<file path="config.mk">
export PLATFORM = ihp-sg13g2
export DESIGN_NAME = video_shift_tap_ctrl
export DESIGN_NICKNAME = d
export VERILOG_FILES = /design/src/rtl/video_shift_tap_ctrl.sv
export SDC_FILE = /design/constraint.sdc
export NUM_CORES = 1
export LEC_CHECK = 0
export ABC_AREA = 1
export BUFFER_PORTS_ARGS = -buffer_cell sg13g2_buf_4
export CAP_MARGIN = 10
export CORE_ASPECT_RATIO = 1.4
export CORE_MARGIN = 22
export CORE_UTILIZATION = 35
export DETAILED_ROUTE_END_ITERATION = 10
export MAX_ROUTING_LAYER = Metal4
export PLACE_DENSITY = 0.65
export SLEW_MARGIN = 20
export SYNTH_ARGS = -nofsm -noshare
export SYNTH_HDL_FRONTEND = slang
export SYNTH_SLANG_ARGS = --single-unit
</file>
<file path="constraint.sdc">
create_clock -name clock -period 2 [get_ports clock]
set_clock_uncertainty 0.1 [all_clocks]
set_input_delay 0.3 -clock clock [delete_from_list [all_inputs] [get_ports clock]]
set_output_delay 0.3 -clock clock [all_outputs]
set_load 0.1 [all_outputs]
</file>
<file path="src/rtl/video_shift_tap_ctrl.sv">
// Line-RAM address/enable controller for the video shift tap.
// Optional SHIFT_TAP_LINE_CNT_EN adds a completed-line counter output.
module video_shift_tap_ctrl #(
    parameter int DSIZE = 24,
    parameter int ASIZE = 10
) (
    input  logic             clock,
    input  logic             rst_n,
    input  logic             in_vs,
    input  logic             in_de,
    input  logic [DSIZE-1:0] in_data,
    output logic             ram_wr_en,
    output logic [ASIZE-1:0] ram_wr_addr,
    output logic [DSIZE-1:0] ram_wr_data,
    output logic             ram_rd_en,
    output logic [ASIZE-1:0] ram_rd_addr,
    input  logic [DSIZE-1:0] ram_rd_data,
    output logic             out_de,
    output logic [DSIZE-1:0] out_cur,
    output logic [DSIZE-1:0] out_prev,
    output logic             out_prev_vld,
    output logic [ASIZE:0]   line_len,
`ifdef SHIFT_TAP_LINE_CNT_EN
    output logic [11:0]      line_cnt,
`endif
    output logic             overflow
);

    typedef enum logic [1:0] {
        IDLE,
        FIRST,
        RUN
    } state_t;

    state_t         state;
    logic [ASIZE:0] col;
    logic [ASIZE:0] col_eff;
    logic [ASIZE:0] col_nxt;
    logic           sat;
    logic           fall;
    logic           vld;

    // A pixel coincident with in_vs is column 0 of the new frame
    assign col_eff = in_vs ? '0 : col;
    assign sat     = col_eff[ASIZE];
    assign col_nxt = sat ? col_eff : col_eff + 1'b1;
    assign fall    = out_de & ~in_de;

    assign ram_rd_en   = rst_n & in_de & ~sat;
    assign ram_rd_addr = col_eff[ASIZE-1:0];
    assign out_prev    = ram_rd_data;

    assign vld = in_de & ~in_vs & (state == RUN) & ~sat
               & (col_eff < line_len);

    always_ff @(posedge clock or negedge rst_n) begin
        if (!rst_n) begin
            state        <= IDLE;
            col          <= '0;
            out_de       <= 1'b0;
            out_cur      <= '0;
            out_prev_vld <= 1'b0;
            ram_wr_en    <= 1'b0;
            ram_wr_addr  <= '0;
            ram_wr_data  <= '0;
            line_len     <= '0;
            overflow     <= 1'b0;
        end else begin
            out_de       <= in_de;
            out_cur      <= in_data;
            out_prev_vld <= vld;
            // Write lags the read by one cycle so old data is read first
            ram_wr_en    <= in_de & ~sat;
            ram_wr_addr  <= col_eff[ASIZE-1:0];
            ram_wr_data  <= in_data;
            col          <= in_de ? col_nxt : '0;
            if (fall)
                line_len <= col;
            if (in_vs)
                overflow <= 1'b0;
            else if (in_de && sat)
                overflow <= 1'b1;
            if (in_vs) begin
                state <= in_de ? FIRST : IDLE;
            end else begin
                unique case (state)
                    IDLE:    if (in_de) state <= FIRST;
                    FIRST:   if (fall) state <= RUN;
                    RUN:     state <= RUN;
                    default: state <= IDLE;
                endcase
            end
        end
    end

`ifdef SHIFT_TAP_LINE_CNT_EN
    always_ff @(posedge clock or negedge rst_n) begin
        if (!rst_n)
            line_cnt <= '0;
        else if (in_vs)
            line_cnt <= '0;
        else if (fall && line_cnt != 12'hfff)
            line_cnt <= line_cnt + 12'd1;
    end
`endif

endmodule

</file>
<file path="ihp-sg13g2_excerpts/config.mk">
# Excerpt of ihp-sg13g2/config.mk
# The design's config.mk overrides what is set with ?=.
export DONT_USE_CELLS += \
sg13g2_lgcp_1 \
sg13g2_sighold \
sg13g2_slgcp_1 \
sg13g2_dfrbp_2
export IO_PLACER_V ?= Metal2
export IO_PLACER_H ?= Metal3
export MIN_ROUTING_LAYER    ?= Metal2
export MAX_ROUTING_LAYER    ?= Metal5
</file>
<file path="ihp-sg13g2_excerpts/tech.lef">
# Excerpt of ihp-sg13g2/lef/sg13g2_tech.lef
LAYER Metal2
  TYPE ROUTING ;
  DIRECTION VERTICAL ;
  PITCH 0.48 ;
  WIDTH 0.20 ;
END Metal2
LAYER Metal3
  TYPE ROUTING ;
  DIRECTION HORIZONTAL ;
  PITCH 0.42 ;
  WIDTH 0.20 ;
END Metal3
LAYER Metal4
  TYPE ROUTING ;
  DIRECTION VERTICAL ;
  PITCH 0.48 ;
  WIDTH 0.20 ;
END Metal4
LAYER Metal5
  TYPE ROUTING ;
  DIRECTION HORIZONTAL ;
  PITCH 0.42 ;
  WIDTH 0.20 ;
END Metal5
# Excerpt of ihp-sg13g2/lef/sg13g2_stdcell.lef
SITE CoreSite
  CLASS CORE ;
  SIZE 0.48 BY 3.78 ;
END CoreSite
</file>
<file path="ihp-sg13g2_excerpts/setRC.tcl">
# Excerpt of ihp-sg13g2/setRC.tcl
# Resistance in kohm and capacitance in pF, per um of wire. Final timing uses extracted values instead.
set_layer_rc -layer Metal2 -resistance 2.53519E-03 -capacitance 1.69121E-04
set_layer_rc -layer Metal3 -resistance 1.54329E-03 -capacitance 1.82832E-04
set_layer_rc -layer Metal4 -resistance 6.31424E-04 -capacitance 1.66454E-04
set_layer_rc -layer Metal5 -resistance 6.84051E-04 -capacitance 8.57431E-05
set_wire_rc -signal -resistance 2.07259E-03 -capacitance 1.73072E-04
set_wire_rc -clock -resistance 2.48603E-03 -capacitance 1.44812E-04
</file>
<file path="ihp-sg13g2_excerpts/cells.lib">
/* Excerpt of the cell library that the flow read, with its values unchanged. It holds, for a
   selection of cell families, the type with the most instances after synthesis (run 1). Some cells
   of the worst setup path after layout (run 1) are included. Some of that path's arcs have their
   delay table, with only the index points near the path's slews and loads. Further tables are
   examples, with their first few index points only. Everything else is left out. */
/* ihp-sg13g2/lib/sg13g2_stdcell_typ_1p20V_25C.lib */
library (sg13g2_stdcell_typ_1p20V_25C) {
  delay_model : table_lookup;
  capacitive_load_unit (1,pf);
  leakage_power_unit : "1pW";
  time_unit : "1ns";
  voltage_unit : "1V";
  input_threshold_pct_fall : 50;
  input_threshold_pct_rise : 50;
  nom_temperature : 25;
  nom_voltage : 1.2;
  output_threshold_pct_fall : 50;
  output_threshold_pct_rise : 50;
  slew_lower_threshold_pct_fall : 20;
  slew_lower_threshold_pct_rise : 20;
  slew_upper_threshold_pct_fall : 80;
  slew_upper_threshold_pct_rise : 80;
  operating_conditions (sg13g2_stdcell_typ_1p20V_25C) {
    process : 1;
    temperature : 25;
    voltage : 1.2;
  }
  power_lut_template (POWER_7x7ds1) {
    variable_1 : input_transition_time;
    variable_2 : total_output_net_capacitance;
  }
  lu_table_template (TIMING_DELAY_7x7ds1) {
    variable_1 : input_net_transition;
    variable_2 : total_output_net_capacitance;
  }
  power_lut_template (passive_POWER_7x1ds1) {
    variable_1 : input_transition_time;
  }
  cell (sg13g2_and2_1) {
    area : 9.072;
    pin (X) {
      direction : "output";
      function : "(A*B)";
      timing () {
        related_pin : "A";
        timing_sense : positive_unate;
        timing_type : combinational;
        cell_rise (TIMING_DELAY_7x7ds1) {
          index_1 ("0.0966, 0.174");
          index_2 ("0.001, 0.0234, 0.039");
          values ( \
            "0.0984872, 0.168245, 0.211872", \
            "0.119611, 0.190195, 0.234048" \
          );
        }
      }
    }
    pin (A) {
      direction : "input";
      capacitance : 0.00254256;
      rise_capacitance : 0.00254437;
      fall_capacitance : 0.00254074;
    }
    pin (B) {
      direction : "input";
      capacitance : 0.00253612;
      rise_capacitance : 0.0025895;
      fall_capacitance : 0.00248274;
    }
  }
  cell (sg13g2_buf_1) {
    area : 7.2576;
    cell_leakage_power : 110.317;
    pin (X) {
      direction : "output";
      function : "A";
      internal_power () {
        related_pin : "A";
        rise_power (POWER_7x7ds1) {
          index_1 ("0.0186, 0.0966");
          index_2 ("0.001, 0.0234, 0.039");
          values ( \
            "0.00571442, 0.00612442, 0.00611389", \
            "0.00544305, 0.00577911, 0.00585591" \
          );
        }
      }
    }
    pin (A) {
      direction : "input";
      capacitance : 0.00226339;
      rise_capacitance : 0.00229273;
      fall_capacitance : 0.00223405;
    }
  }
  cell (sg13g2_buf_4) {
    area : 14.5152;
    pin (X) {
      direction : "output";
      function : "A";
      timing () {
        related_pin : "A";
        timing_sense : positive_unate;
        timing_type : combinational;
        cell_rise (TIMING_DELAY_7x7ds1) {
          index_1 ("0.0186, 0.0966");
          index_2 ("0.001, 0.0936, 0.156");
          values ( \
            "0.0708627, 0.146472, 0.190494", \
            "0.112562, 0.189354, 0.233147" \
          );
        }
      }
    }
    pin (A) {
      direction : "input";
      capacitance : 0.00370215;
      rise_capacitance : 0.0038592;
      fall_capacitance : 0.00354511;
    }
  }
  cell (sg13g2_dfrbpq_1) {
    area : 48.9888;
    cell_leakage_power : 510.516;
    pin (Q) {
      direction : "output";
      function : "IQ";
    }
    pin (CLK) {
      direction : "input";
      capacitance : 0.00276968;
      rise_capacitance : 0.00296935;
      fall_capacitance : 0.00253673;
      internal_power () {
        rise_power (passive_POWER_7x1ds1) {
          index_1 ("0.0186, 0.0966, 0.174");
          values ( \
            "0.0110468, 0.0106605, 0.0106869" \
          );
        }
      }
    }
    pin (D) {
      direction : "input";
      capacitance : 0.00141962;
      rise_capacitance : 0.00140953;
      fall_capacitance : 0.00142972;
    }
    pin (RESET_B) {
      direction : "input";
      capacitance : 0.00508666;
      rise_capacitance : 0.00509659;
      fall_capacitance : 0.00507838;
    }
    ff (IQ,IQN) {
      clear : "RESET_B'";
      clocked_on : "CLK";
      next_state : "D";
    }
  }
  cell (sg13g2_dlygate4sd3_1) {
    area : 16.3296;
    pin (X) {
      direction : "output";
      function : "A";
      timing () {
        related_pin : "A";
        timing_sense : positive_unate;
        timing_type : combinational;
        cell_rise (TIMING_DELAY_7x7ds1) {
          index_1 ("0.0186, 0.0966, 0.174");
          index_2 ("0.001, 0.0234, 0.039");
          values ( \
            "0.345051, 0.422955, 0.467798", \
            "0.385669, 0.463611, 0.508373", \
            "0.415674, 0.493533, 0.53849" \
          );
        }
      }
    }
    pin (A) {
      direction : "input";
      capacitance : 0.00150175;
      rise_capacitance : 0.00148316;
      fall_capacitance : 0.00152035;
    }
  }
  cell (sg13g2_inv_1) {
    area : 5.4432;
    cell_leakage_power : 63.0032;
    pin (Y) {
      direction : "output";
      function : "!(A)";
      timing () {
        related_pin : "A";
        timing_sense : negative_unate;
        timing_type : combinational;
        cell_fall (TIMING_DELAY_7x7ds1) {
          index_1 ("0.0186, 0.0966");
          index_2 ("0.001, 0.0234, 0.039");
          values ( \
            "0.0198838, 0.0721482, 0.106608", \
            "0.0396842, 0.11785, 0.155482" \
          );
        }
      }
    }
    pin (A) {
      direction : "input";
      capacitance : 0.00286745;
      rise_capacitance : 0.0029192;
      fall_capacitance : 0.00281571;
    }
  }
  cell (sg13g2_nand2_1) {
    area : 7.2576;
    cell_leakage_power : 81.2456;
    pin (Y) {
      direction : "output";
      function : "!(A*B)";
    }
    pin (A) {
      direction : "input";
      capacitance : 0.00288593;
      rise_capacitance : 0.00292764;
      fall_capacitance : 0.00284422;
    }
    pin (B) {
      direction : "input";
      capacitance : 0.00297812;
      rise_capacitance : 0.00309603;
      fall_capacitance : 0.0028602;
    }
  }
  cell (sg13g2_nor2_1) {
    area : 7.2576;
    pin (Y) {
      direction : "output";
      function : "!(A+B)";
      timing () {
        related_pin : "A";
        timing_sense : negative_unate;
        timing_type : combinational;
        cell_rise (TIMING_DELAY_7x7ds1) {
          index_1 ("0.0186, 0.0966, 0.174");
          index_2 ("0.001, 0.0234");
          values ( \
            "0.0419479, 0.172917", \
            "0.0656106, 0.20404", \
            "0.078468, 0.231196" \
          );
        }
      }
    }
    pin (A) {
      direction : "input";
      capacitance : 0.00304068;
      rise_capacitance : 0.00301218;
      fall_capacitance : 0.00306918;
    }
    pin (B) {
      direction : "input";
      capacitance : 0.00291906;
      rise_capacitance : 0.00299277;
      fall_capacitance : 0.00284534;
    }
  }
}
</file>
# The excerpt's cells in the synthesized netlist (run 1)
# synth_cells_by_type
cell	count	total_area_um2
dfrbpq_1	62	3037.3
buf_1	52	377.4
nand2_1	32	232.2
inv_1	30	163.3
nor2_1	26	188.7
and2_1	2	18.1
other types (17)	51	518.7
all cells	255	4535.8

# Worst setup path after layout (run 1), arc by arc
# Extracted parasitics: loads include the wires, and delays are computed at the effective capacitance, not at the whole load.
# layout_launch
kind	input-to-output
input_arrival_ns	0.3000
# layout_arcs
cell	pins	edge_in_out	input_wire_delay_ns	input_slew_ns	output_load_pF	arc_delay_ns	out_arrival_ns
dlygate4sd3_1	A -> X	rise -> rise	0.0000	0.0000	0.0044	0.3471	0.6471
buf_4	A -> X	rise -> rise	0.0000	0.0393	0.0330	0.1079	0.7550
inv_1	A -> Y	rise -> fall	0.0005	0.0485	0.0130	0.0606	0.8161
nor2_1	A -> Y	fall -> rise	0.0001	0.0505	0.0105	0.1086	0.9248
and2_1	A -> X	rise -> rise	0.0002	0.1088	0.0047	0.1133	1.0383
buf_4	A -> X	rise -> rise	0.0000	0.0348	0.1039	0.1616	1.1999
# layout_capture
arrival_ns	1.2017
t_required_ns	1.6000
path_slack_ns	0.3983

==> results of run 1 <==
-- registers in the layout (all words and copies together), names as in the netlist --
signal        count
col              11
line_len         11
out_cur          24
out_de            1
out_prev_vld      1
overflow          1
ram_wr_addr      10
ram_wr_en         1
state             2
-- report_power, final --
group | internal, mW | total, mW | switching, mW
clock network | 0.604 | 0.938 | 0.334
logic | 0.133 | 0.427 | 0.294
registers | 1.72 | 1.74 | 0.0190
total | 2.46 | 3.11 | 0.647
-- path summary, 6_finish.rpt --
| path | cells past startpoint | slack, ns | to |
|---|---|---|---|
| setup / recovery | 6 | 0.40 | ram_rd_en |
| hold / removal | 2 | 0.06 | ram_wr_addr[4]$_DFF_PN0_ |
| setup reg to reg | 8 | 0.68 | col[9]$_DFF_PN0_ |
| hold reg to reg | 2 | 0.20 | col[10]$_DFF_PN0_ |
| max in group asynchronous | 3 | 1.20 | out_cur[7]$_DFF_PN0_ |
| min in group asynchronous | 1 | 0.08 | line_len[6]$_DFFE_PN0P_ |
-- area by class of cell --
type / count / area, um^2
clock inverter: 2 / 10.9
fill: 677 / 6010
multi-input combinational: 109 / 940
timing repair buffer: 151 / 2130
clock buffer: 17 / 392
inverter: 32 / 181
sequential: 62 / 3040
-- placed cells by master (no fill, tap or decap), drive strengths merged, types with 2 or more instances in the layout --
cell,count
a21oi,4
a22oi,5
and2,2
buf,143
dfrbpq,62
dlygate4sd3,25
inv,34
nand2,34
nand3,2
nor2,29
nor2b,2
nor3,10
nor4,2
o21ai,15
-- stage by stage --
step | hold WS [ns] | std cells
after global routing | 0.0372 | 373
after global placement | 0.196 | 329
after detailed placement | 0.191 | 329
final | 0.0618 | 373
after floorplan | 0.179 | 255
after CTS | 0.0571 | 373
-- kinds of logic (layout without fill, tap and decap cells) --
family / after synthesis / in the layout
compound gates: 25 / 25
xor+xnor: 1 / 1
buf+inv: 84 / 202
flops: 62 / 62
simple gates: 83 / 83
-- routing by layer --
metal / part of all wire (%) / vias to the layer above / wire length (um)
Metal3: 45 / 27 / 4840
Metal5: 0 / - / 0
Metal1: - / 1038 / -
Metal2: 54 / 827 / 5710
Metal4: 0.88 / 0 / 94
==> metrics.cfg, run 1 <==
[floorplan]
start_util_pct=35.7
fp.dieW_um=140
die_h_um=179
dieArea_um2=25100
ioPinCount=160
rows=35
nWellTaps=0
coreArea_um2=12700

[final_layout]
post-route-util_pct=52.7
fin_nets=425
final_layout_size_suffix_gt1_share_pct=36.7
fin_area_um2=6690
syn_to_final_growth_pct=47.5
n_antenna_cell=0

[logic_synthesis]
postSynthAreaPerCell_um2=17.8
synthTopCellsByArea=dfrbpq_1 (67%), buf_1 (8.3%), nand2_1 (5.1%)
synthDistinctLibCells=23
synth_comb_area_leader=simple AND/OR/NAND/NOR gates
synth-xor-area-share_pct=0.320
synthesis.nets=307
ys_seq_area_share_pct=67.0
mappedNetlistArea_um2=4540
yosys.area.top_type=dfrbpq_1
synth_warnings=1
synth_top_area_share_pct=67.0
muxShareOfSynthArea_pct=0
synth_common_cells=dfrbpq_1 (62), buf_1 (52), nand2_1 (32)
ys_ff_latch=62
synth_compound_area_share_pct=5.32
synth_most_common_cell=dfrbpq_1
postSynthCellCount=255
ys.flop_type=dfrbpq_1
yosys.area_share.simple_pct=15.1

[worst_setup_path]
crit_family=buffers and inverters
worstSetupEndpointType=output pin
critPathMaxFanout=7
start_kind=primary input
worst_ep_arrival_time_ns=1.20
critPathLaunch=in_de
path_class=primary input to output pin
timing.rr.start=col[0]$_DFF_PN0_
crit_path_max_incr_delay_ns=0.35
cpMaxStageDelayCell=dlygate4sd3_1
crit_top_cell=buf_4
critical_path_required_ns=1.60
critPathBufInv=4
worstPathCellList=dlygate4sd3_1 -> buf_4 -> inv_1 -> nor2_1 -> and2_1 -> buf_4

[sta]
fmax_mhz=624
slew_viol_final=0
fin_setup_tns_ns=0
setup_viol=0
drv_fanout=1
fin_crit_sh_pct=80.1
min_period_ns=1.60
slew-limit-headroom_pct=89.6
worst_pin_slew_ns=0.261
hold_viol_final=0
setup_ws_ns=0.398
rsz0062_at_grt=false

[route]
vias_per_cell=5.07
via_count=1892
drc=0
drt-total-wl_um=10600
ant_nets=0
drt-initial-drc-count=71
dr.pass1.iters=4
wl_per_cell_um=28.5

[power_and_ir_drop]
p_total_mw=3.11
p_per_area_nw_per_um2=464
leakage_nw=440
vdd_drop_max_v=0.00445

[job]
max-cap-violations=0

[cts]
cts_tree=done
cts_setup_buffers=0
clkSinkCount=62
clkLatencyLatePin_ns=0.33
h-tree-depth=4
root_buffer=buf_4
clockBufferDepth=2
path_clk_slew_ns=0.03
cts_buffers=17
cts_resized=0
hold_buffers=25

[global_routing]
grt_pass1_vias=2029
grt_pass1_wl_um=15600
grt_max_degree=17
grt_use_metal3_pct=9.65
gr-max-usage-layer=Metal2
grtUsagemetal4_pct=0.0190
grt.total_usage_pct=8.33
grt_use_metal2_pct=14.9
overflow=0
antenna_found_initial=0

[run_status]
outcome=finished, violations left
violations=max-fanout violations

[hold_path]
worstHoldStart=in_vs
hold_class=primary input to flop

[placed_design]
gp_congestion=0.711
hpwl_um=8300
dp_slack_ns=0.407
port_buffers=111
postPlaceCellArea_um2=5880

Power figures use the tool's default switching activity.
==> run 2: changes to the inputs <==
--- a/config.mk
+++ b/config.mk
@@ -5,7 +5,7 @@
 export SDC_FILE = /design/constraint.sdc
 export NUM_CORES = 1
 export LEC_CHECK = 0
-export ABC_AREA = 1
+export ABC_AREA = 0
 export BUFFER_PORTS_ARGS = -buffer_cell sg13g2_buf_4
 export CAP_MARGIN = 10
 export CORE_ASPECT_RATIO = 1.4
==> constraint.sdc (replaced) <==
create_clock -name clock -period 1.52 [get_ports clock]
set_clock_uncertainty 0.1 [all_clocks]
set_input_delay 0.228 -clock clock [delete_from_list [all_inputs] [get_ports clock]]
set_output_delay 0.228 -clock clock [all_outputs]
set_load 0.1 [all_outputs]
==> metrics.cfg, run 2 <==
[run_status]
outcome=finished, violations left
violations=max-fanout violations

[floorplan]
dieArea_um2=25200  ; +0.60%
rows=35  ; unchanged
fp.dieW_um=141  ; +0.29%
nWellTaps=0  ; unchanged
ioPinCount=160  ; unchanged
coreArea_um2=12800  ; +0.50%
start_util_pct=35.8  ; +0.12 points
die_h_um=179  ; +0.32%

[cts]
path_clk_slew_ns=0.03  ; about the same
clkLatencyLatePin_ns=0.33  ; about the same
clockBufferDepth=2  ; unchanged
cts_tree=done
h-tree-depth=4  ; unchanged
root_buffer=buf_4
cts_buffers=17  ; unchanged
clkSinkCount=62  ; unchanged

[placed_design]
postPlaceCellArea_um2=5960  ; +1.4%
dp.cells=317  ; -3.6%
hpwl_um=8440  ; +1.7%
gp_congestion=0.668  ; -6.0%
dp_slack_ns=0.237  ; -0.170 ns
port_buffers=111  ; unchanged

[sta]
drv_fanout=1  ; unchanged
slew_viol_final=0  ; unchanged
slew-limit-headroom_pct=91.0  ; +1.5 points
min_period_ns=1.41
fmax_mhz=711
rsz0062_at_grt=false
setup_ws_ns=0.114  ; -0.284 ns
hold_viol_final=0  ; unchanged
worst_pin_slew_ns=0.225  ; -0.0365 ns
setup_viol=0  ; unchanged
fin_crit_sh_pct=92.5

[logic_synthesis]
synth_common_cells=dfrbpq_1 (62), buf_1 (52), o21ai_1 (18)
synth_most_common_cell=dfrbpq_1
yosys.area.top_type=dfrbpq_1
synth_top_area_share_pct=66.4  ; -0.56 points
synthesis.nets=290  ; -5.5%
mappedNetlistArea_um2=4570  ; +0.84%
ys_seq_area_share_pct=66.4  ; -0.56 points
postSynthAreaPerCell_um2=19.2  ; +8.0%
postSynthCellCount=238  ; -6.7%
synthDistinctLibCells=25  ; +8.7%
ys.flop_type=dfrbpq_1
synth_warnings=1  ; unchanged
ys_ff_latch=62  ; unchanged
synthTopCellsByArea=dfrbpq_1 (66%), buf_1 (8.3%), o21ai_1 (3.6%)

[route]
vias_per_cell=5.21  ; +2.7%
ant_nets=0  ; unchanged
metal3_length_um=4860  ; +0.48%
drt-total-wl_um=10900  ; +2.8%
wl_metal2_um=5990  ; +5.0%
drt-initial-drc-count=59  ; -17%
via_count=1885  ; -0.37%
metal4_length_um=77  ; -18%
wl_per_cell_um=30.2  ; +5.9%
dr.pass1.iters=4  ; unchanged
drc=0  ; unchanged

[power_and_ir_drop]
leakage_nw=440  ; +0.13%
p_total_mw=4.03  ; +30%
p_per_area_nw_per_um2=592  ; +28%
sw_frac_of_total_pct=20.6  ; -0.28 points
vdd_drop_max_v=0.00445  ; about the same
p_comb_share_pct=13.2  ; -0.6 points
intPower_mw=3.20  ; +30%
p_clk_share_pct=30.8  ; +0.6 points
p_seq_share_pct=55.9  ; about the same
p_switching_mw=0.829  ; +28%

[job]
max-cap-violations=0  ; unchanged

[global_routing]
grt_use_metal3_pct=9.39  ; -0.26 points
antenna_found_initial=0  ; unchanged
grt_pass1_wl_um=15800  ; +1.7%
grtUsagemetal4_pct=0.208  ; +0.19 points
grt_use_metal2_pct=15.4  ; +0.58 points
gr-max-usage-layer=Metal2
grt.total_usage_pct=8.45  ; +0.12 points
overflow=0  ; unchanged
grt_pass1_vias=2067  ; +1.9%
grt_max_degree=17  ; unchanged

[hold_path]
hold_class=primary input to flop
whs_path_depth=3  ; +1

[final_layout]
fin_area_um2=6800  ; +1.7%
final_layout_size_suffix_gt1_share_pct=38.4  ; +1.7 points
final_cell_count_no_fill=362  ; -2.9%
final_common_cell=buf_4
largest_reg_flops=24  ; unchanged
n_antenna_cell=0  ; unchanged
regMostFlops=out_cur
syn_to_final_growth_pct=48.8
final_cell_mix=buf_4 (111), dfrbpq_1 (62), dlygate4sd3_1 (27)
largest_registers=out_cur x24, col x11, line_len x11
fin_nets=414  ; -2.6%

[worst_setup_path]
worst_ep_arrival_time_ns=1.08  ; -0.12 ns
r2r_cells=5  ; -3
path_class=flop to output pin
worstSetupEndpointType=output pin
critical_path_required_ns=1.19  ; -0.41 ns
critPathMaxFanout=6  ; -1
start_kind=flop

==> run 2: power by group through the flow <==
stage	Sequential, mW	Clock (mW)	Combinational [mW]
2_1_floorplan	2.42	0	0.296
3_3_place_gp	2.27	0	0.487
3_5_place_dp	2.27	0	0.491
4_1_cts	2.25	1.26	0.535
5_1_grt	2.26	1.34	0.555
6_report	2.25	1.24	0.534
==> run 2: worst max-delay path, cell delays in order, from the launching register on <==
cell and delay (ns):
dfrbpq_1 0.26, nand2b_1 0.15, nand2_1 0.09, inv_1 0.05, and2_1 0.09, buf_8 0.11
==> run 2: routing by layer <==
| layer | vias to the layer above | share of wire (%) |
|---|---|---|
| Metal1 | 1026 | - |
| Metal2 | 845 | 55 |
| Metal3 | 14 | 44 |
| Metal4 | 0 | 0.70 |
| Metal5 | - | 0 |
==> run 2: cell type report <==
class	instances	area (um^2)
fill	676	5960
clock buffer	17	392
sequential	62	3040
multi-input combinational	107	1060
inverter	15	81.6
clock inverter	2	10.9
timing repair buffer	159	2220
==> run 2: kinds of logic (layout without fill, tap and decap cells) <==
group | count (synthesis) | after routing | synth area share, %
buffers and inverters | 69 | 193 | 10.8
AO/OA/AOI/OAI | 29 | 29 | 6.10
AND/OR/NAND/NOR | 63 | 63 | 11.7
XOR/XNOR | 12 | 12 | 3.81
multiplexers | 3 | 3 | 1.19
flip-flops | 62 | 62 | 66.4
==> run 2: timing repair <==
item                                    4_1_cts  5_1_grt
endpoints found under the setup margin        0        1
endpoints found under the hold margin        26        1
hold buffers                                 26        1
setup buffers                                 0        0
gates resized for setup                       0        1
==> run 2: worst paths after layout <==
path	startpoint	end	slack, ns
worst max-delay path	col[10]$_DFF_PN0_	ram_rd_en	0.11
worst min-delay path	in_vs	ram_wr_addr[2]$_DFF_PN0_	0.11
max in group asynchronous	rst_n	col[1]$_DFF_PN0_	0.39
min in group asynchronous	rst_n	out_cur[21]$_DFF_PN0_	0.40
worst min register to register	overflow$_DFFE_PN0P_	overflow$_DFFE_PN0P_	0.20
worst max register to register	col[10]$_DFF_PN0_	col[10]$_DFF_PN0_	0.28
==> run 2: stage by stage <==
step | utilization (%) | hold slack [ns] | setup TNS [ns]
after floorplan | - | 0.160 | -0.112
after global placement | 46.6 | 0.177 | 0
after detailed placement | 46.7 | 0.177 | 0
after CTS | 53.2 | 0.0170 | 0
after global routing | 53.3 | 0.109 | 0
final | 53.3 | 0.113 | 0
==> run 3: changes to the inputs <==
--- a/config.mk
+++ b/config.mk
@@ -6,7 +6,7 @@
 export NUM_CORES = 1
 export LEC_CHECK = 0
 export ABC_AREA = 0
-export BUFFER_PORTS_ARGS = -buffer_cell sg13g2_buf_4
+export BUFFER_PORTS_ARGS = -buffer_cell sg13g2_buf_2
 export CAP_MARGIN = 10
 export CORE_ASPECT_RATIO = 1.4
 export CORE_MARGIN = 22
==> metrics.cfg, run 3 (synthesized netlist as in run 2, its figures left out) <==
[final_layout]
largest_registers=out_cur x24, col x11, line_len x11
fin_nets=411  ; -0.72%
regMostFlops=out_cur
final_layout_size_suffix_gt1_share_pct=37.9  ; -0.51 points
syn_to_final_growth_pct=34.7
largest_reg_flops=24  ; unchanged
final_cell_mix=buf_2 (112), dfrbpq_1 (62), dlygate4sd3_1 (26)
n_antenna_cell=0  ; unchanged
final_common_cell=buf_2
nFillCells=718  ; +6.2%
final_cell_count_no_fill=359  ; -0.83%
fin_area_um2=6160  ; -9.5%

[cts]
cts_tree=done
path_clk_slew_ns=0.03  ; about the same
cts_buffers=17  ; unchanged
clkLatencyLatePin_ns=0.33  ; about the same
clockBufferDepth=2  ; unchanged
h-tree-depth=4  ; unchanged
root_buffer=buf_4
clkSinkCount=62  ; unchanged
cts_setup_buffers=0  ; unchanged

[power_and_ir_drop]
vdd_drop_max_v=0.00292  ; -34%
leakage_nw=460  ; +4.5%
p_per_area_nw_per_um2=644  ; +8.8%

[worst_setup_path]
path_class=primary input to output pin
worstPathCellList=dlygate4sd3_1 -> buf_2 -> nand2_1 -> inv_1 -> and2_1 -> buf_4
worstSetupEndpointType=output pin
cpMaxStageDelayCell=dlygate4sd3_1
critical_path_required_ns=1.19  ; about the same
r2r_slack_ns=0.28  ; about the same
crit_path_max_incr_delay_ns=0.34  ; +0.08 ns
worst_ep_arrival_time_ns=1.07  ; about the same
critPathMaxFanout=7  ; +1
start_kind=primary input

[placed_design]
gp_congestion=0.672  ; +0.58%
dp.cells=314  ; -0.95%
postPlaceCellArea_um2=5330  ; -11%
dp_slack_ns=0.214  ; -0.0230 ns
port_buffers=111  ; unchanged
hpwl_um=8240  ; -2.4%

[route]
vias_per_cell=5.38  ; +3.3%
drc=0  ; unchanged
drt-total-wl_um=10900  ; -0.70%
drt-initial-drc-count=61  ; +3.4%
metal3_length_um=4790  ; -1.4%
ant_nets=0  ; unchanged
metal4_length_um=254  ; +230%
wl_metal2_um=5810  ; -3.1%
dr.pass1.iters=4  ; unchanged
via_count=1932  ; +2.5%
wl_per_cell_um=30.2  ; +0.13%
dr.max_layer_used=Metal4

[sta]
min_period_ns=1.40  ; -0.00376 ns
setup_ws_ns=0.118  ; +0.00376 ns
slew-limit-headroom_pct=90.9  ; -0.15 points
rsz0062_at_grt=false
fin_setup_tns_ns=0  ; unchanged
fin_crit_sh_pct=92.2  ; -0.25 points
slew_viol_final=0  ; unchanged
worst_pin_slew_ns=0.228  ; +0.00366 ns
fmax_mhz=713  ; +0.27%
drv_fanout=1  ; unchanged
setup_viol=0  ; unchanged
hold_viol_final=0  ; unchanged

[job]
max-cap-violations=0  ; unchanged

[global_routing]
grt.total_usage_pct=8.41  ; -0.045 points
grt_pass1_vias=2082  ; +0.73%
overflow=0  ; unchanged
grt_max_degree=17  ; unchanged
grt_pass1_wl_um=15800  ; +0.13%
antenna_found_initial=0  ; unchanged

[run_status]
violations=max-fanout violations
outcome=finished, violations left

[floorplan]
start_util_pct=35.8  ; unchanged
rows=35  ; unchanged
ioPinCount=160  ; unchanged
dieArea_um2=25200  ; unchanged
coreArea_um2=12800  ; unchanged
die_h_um=179  ; unchanged
fp.dieW_um=141  ; unchanged
nWellTaps=0  ; unchanged

[hold_path]
hold_class=primary input to flop

==> run 3: changes by cell type in the layout (fill, tap and decap cells not counted) <==
cell           delta
buf_4           -109
buf_1             +1
buf_8             -1
dlygate4sd3_1     -1
buf_2           +107
==> run 3: final timing paths <==
kind	start	end	cells after the start
max in group asynchronous	rst_n	line_len[3]$_DFFE_PN0P_	3
max	in_de	ram_rd_en	6
min in group asynchronous	rst_n	out_cur[11]$_DFF_PN0_	2
min reg2reg	overflow$_DFFE_PN0P_	overflow$_DFFE_PN0P_	2
max reg2reg	col[10]$_DFF_PN0_	col[10]$_DFF_PN0_	5
min	in_vs	overflow$_DFFE_PN0P_	3
==> run 3: worst max-delay path: cells and delay by family <==
family                 cells  cell delay, ns
buffers and inverters      4            0.66
and+or+nand+nor            2            0.17
==> run 3: cell type report <==
class                      count  area [um^2]  area share, %
clock buffer                  17          392           6.36
clock inverter                 2         10.9          0.177
inverter                      15         81.6           1.33
multi-input combinational    107         1060           17.2
sequential                    62         3040           49.3
timing repair buffer         156         1580           25.6
==> run 3: where the power goes <==
group | total, mW | internal, mW | switching, mW
Sequential | 2.25 | 2.23 | 0.0181
Combinational | 0.476 | 0.118 | 0.358
Clock | 1.24 | 0.795 | 0.447
==> run 3: metrics by stage <==
| step | power [mW] | hold slack [ns] | util (%) |
|---|---|---|---|
| 4_1_cts | 3.99 | 0.0921 | 48.2 |
| 3_5_place_dp | 2.70 | 0.177 | 41.7 |
| 6_report | 3.97 | 0.0989 | 48.3 |
| 3_3_place_gp | 2.70 | 0.174 | 41.7 |
| 2_1_floorplan | 2.71 | 0.160 | - |
| 5_1_grt | 4.08 | 0.0985 | 48.3 |
==> run 3: repair_timing <==
action                                 in CTS  in global routing
endpoints found under the hold margin      27                  0
resized for setup                           0                  1
setup endpoints to repair                   0                  1
hold buffers                               26                  0
==> run 3: metal layers <==
layer   vias up  GRT usage (%)
Metal4        0          0.360
Metal3       46           9.25
Metal1     1016              -
Metal5        -              -
Metal2      870           15.3
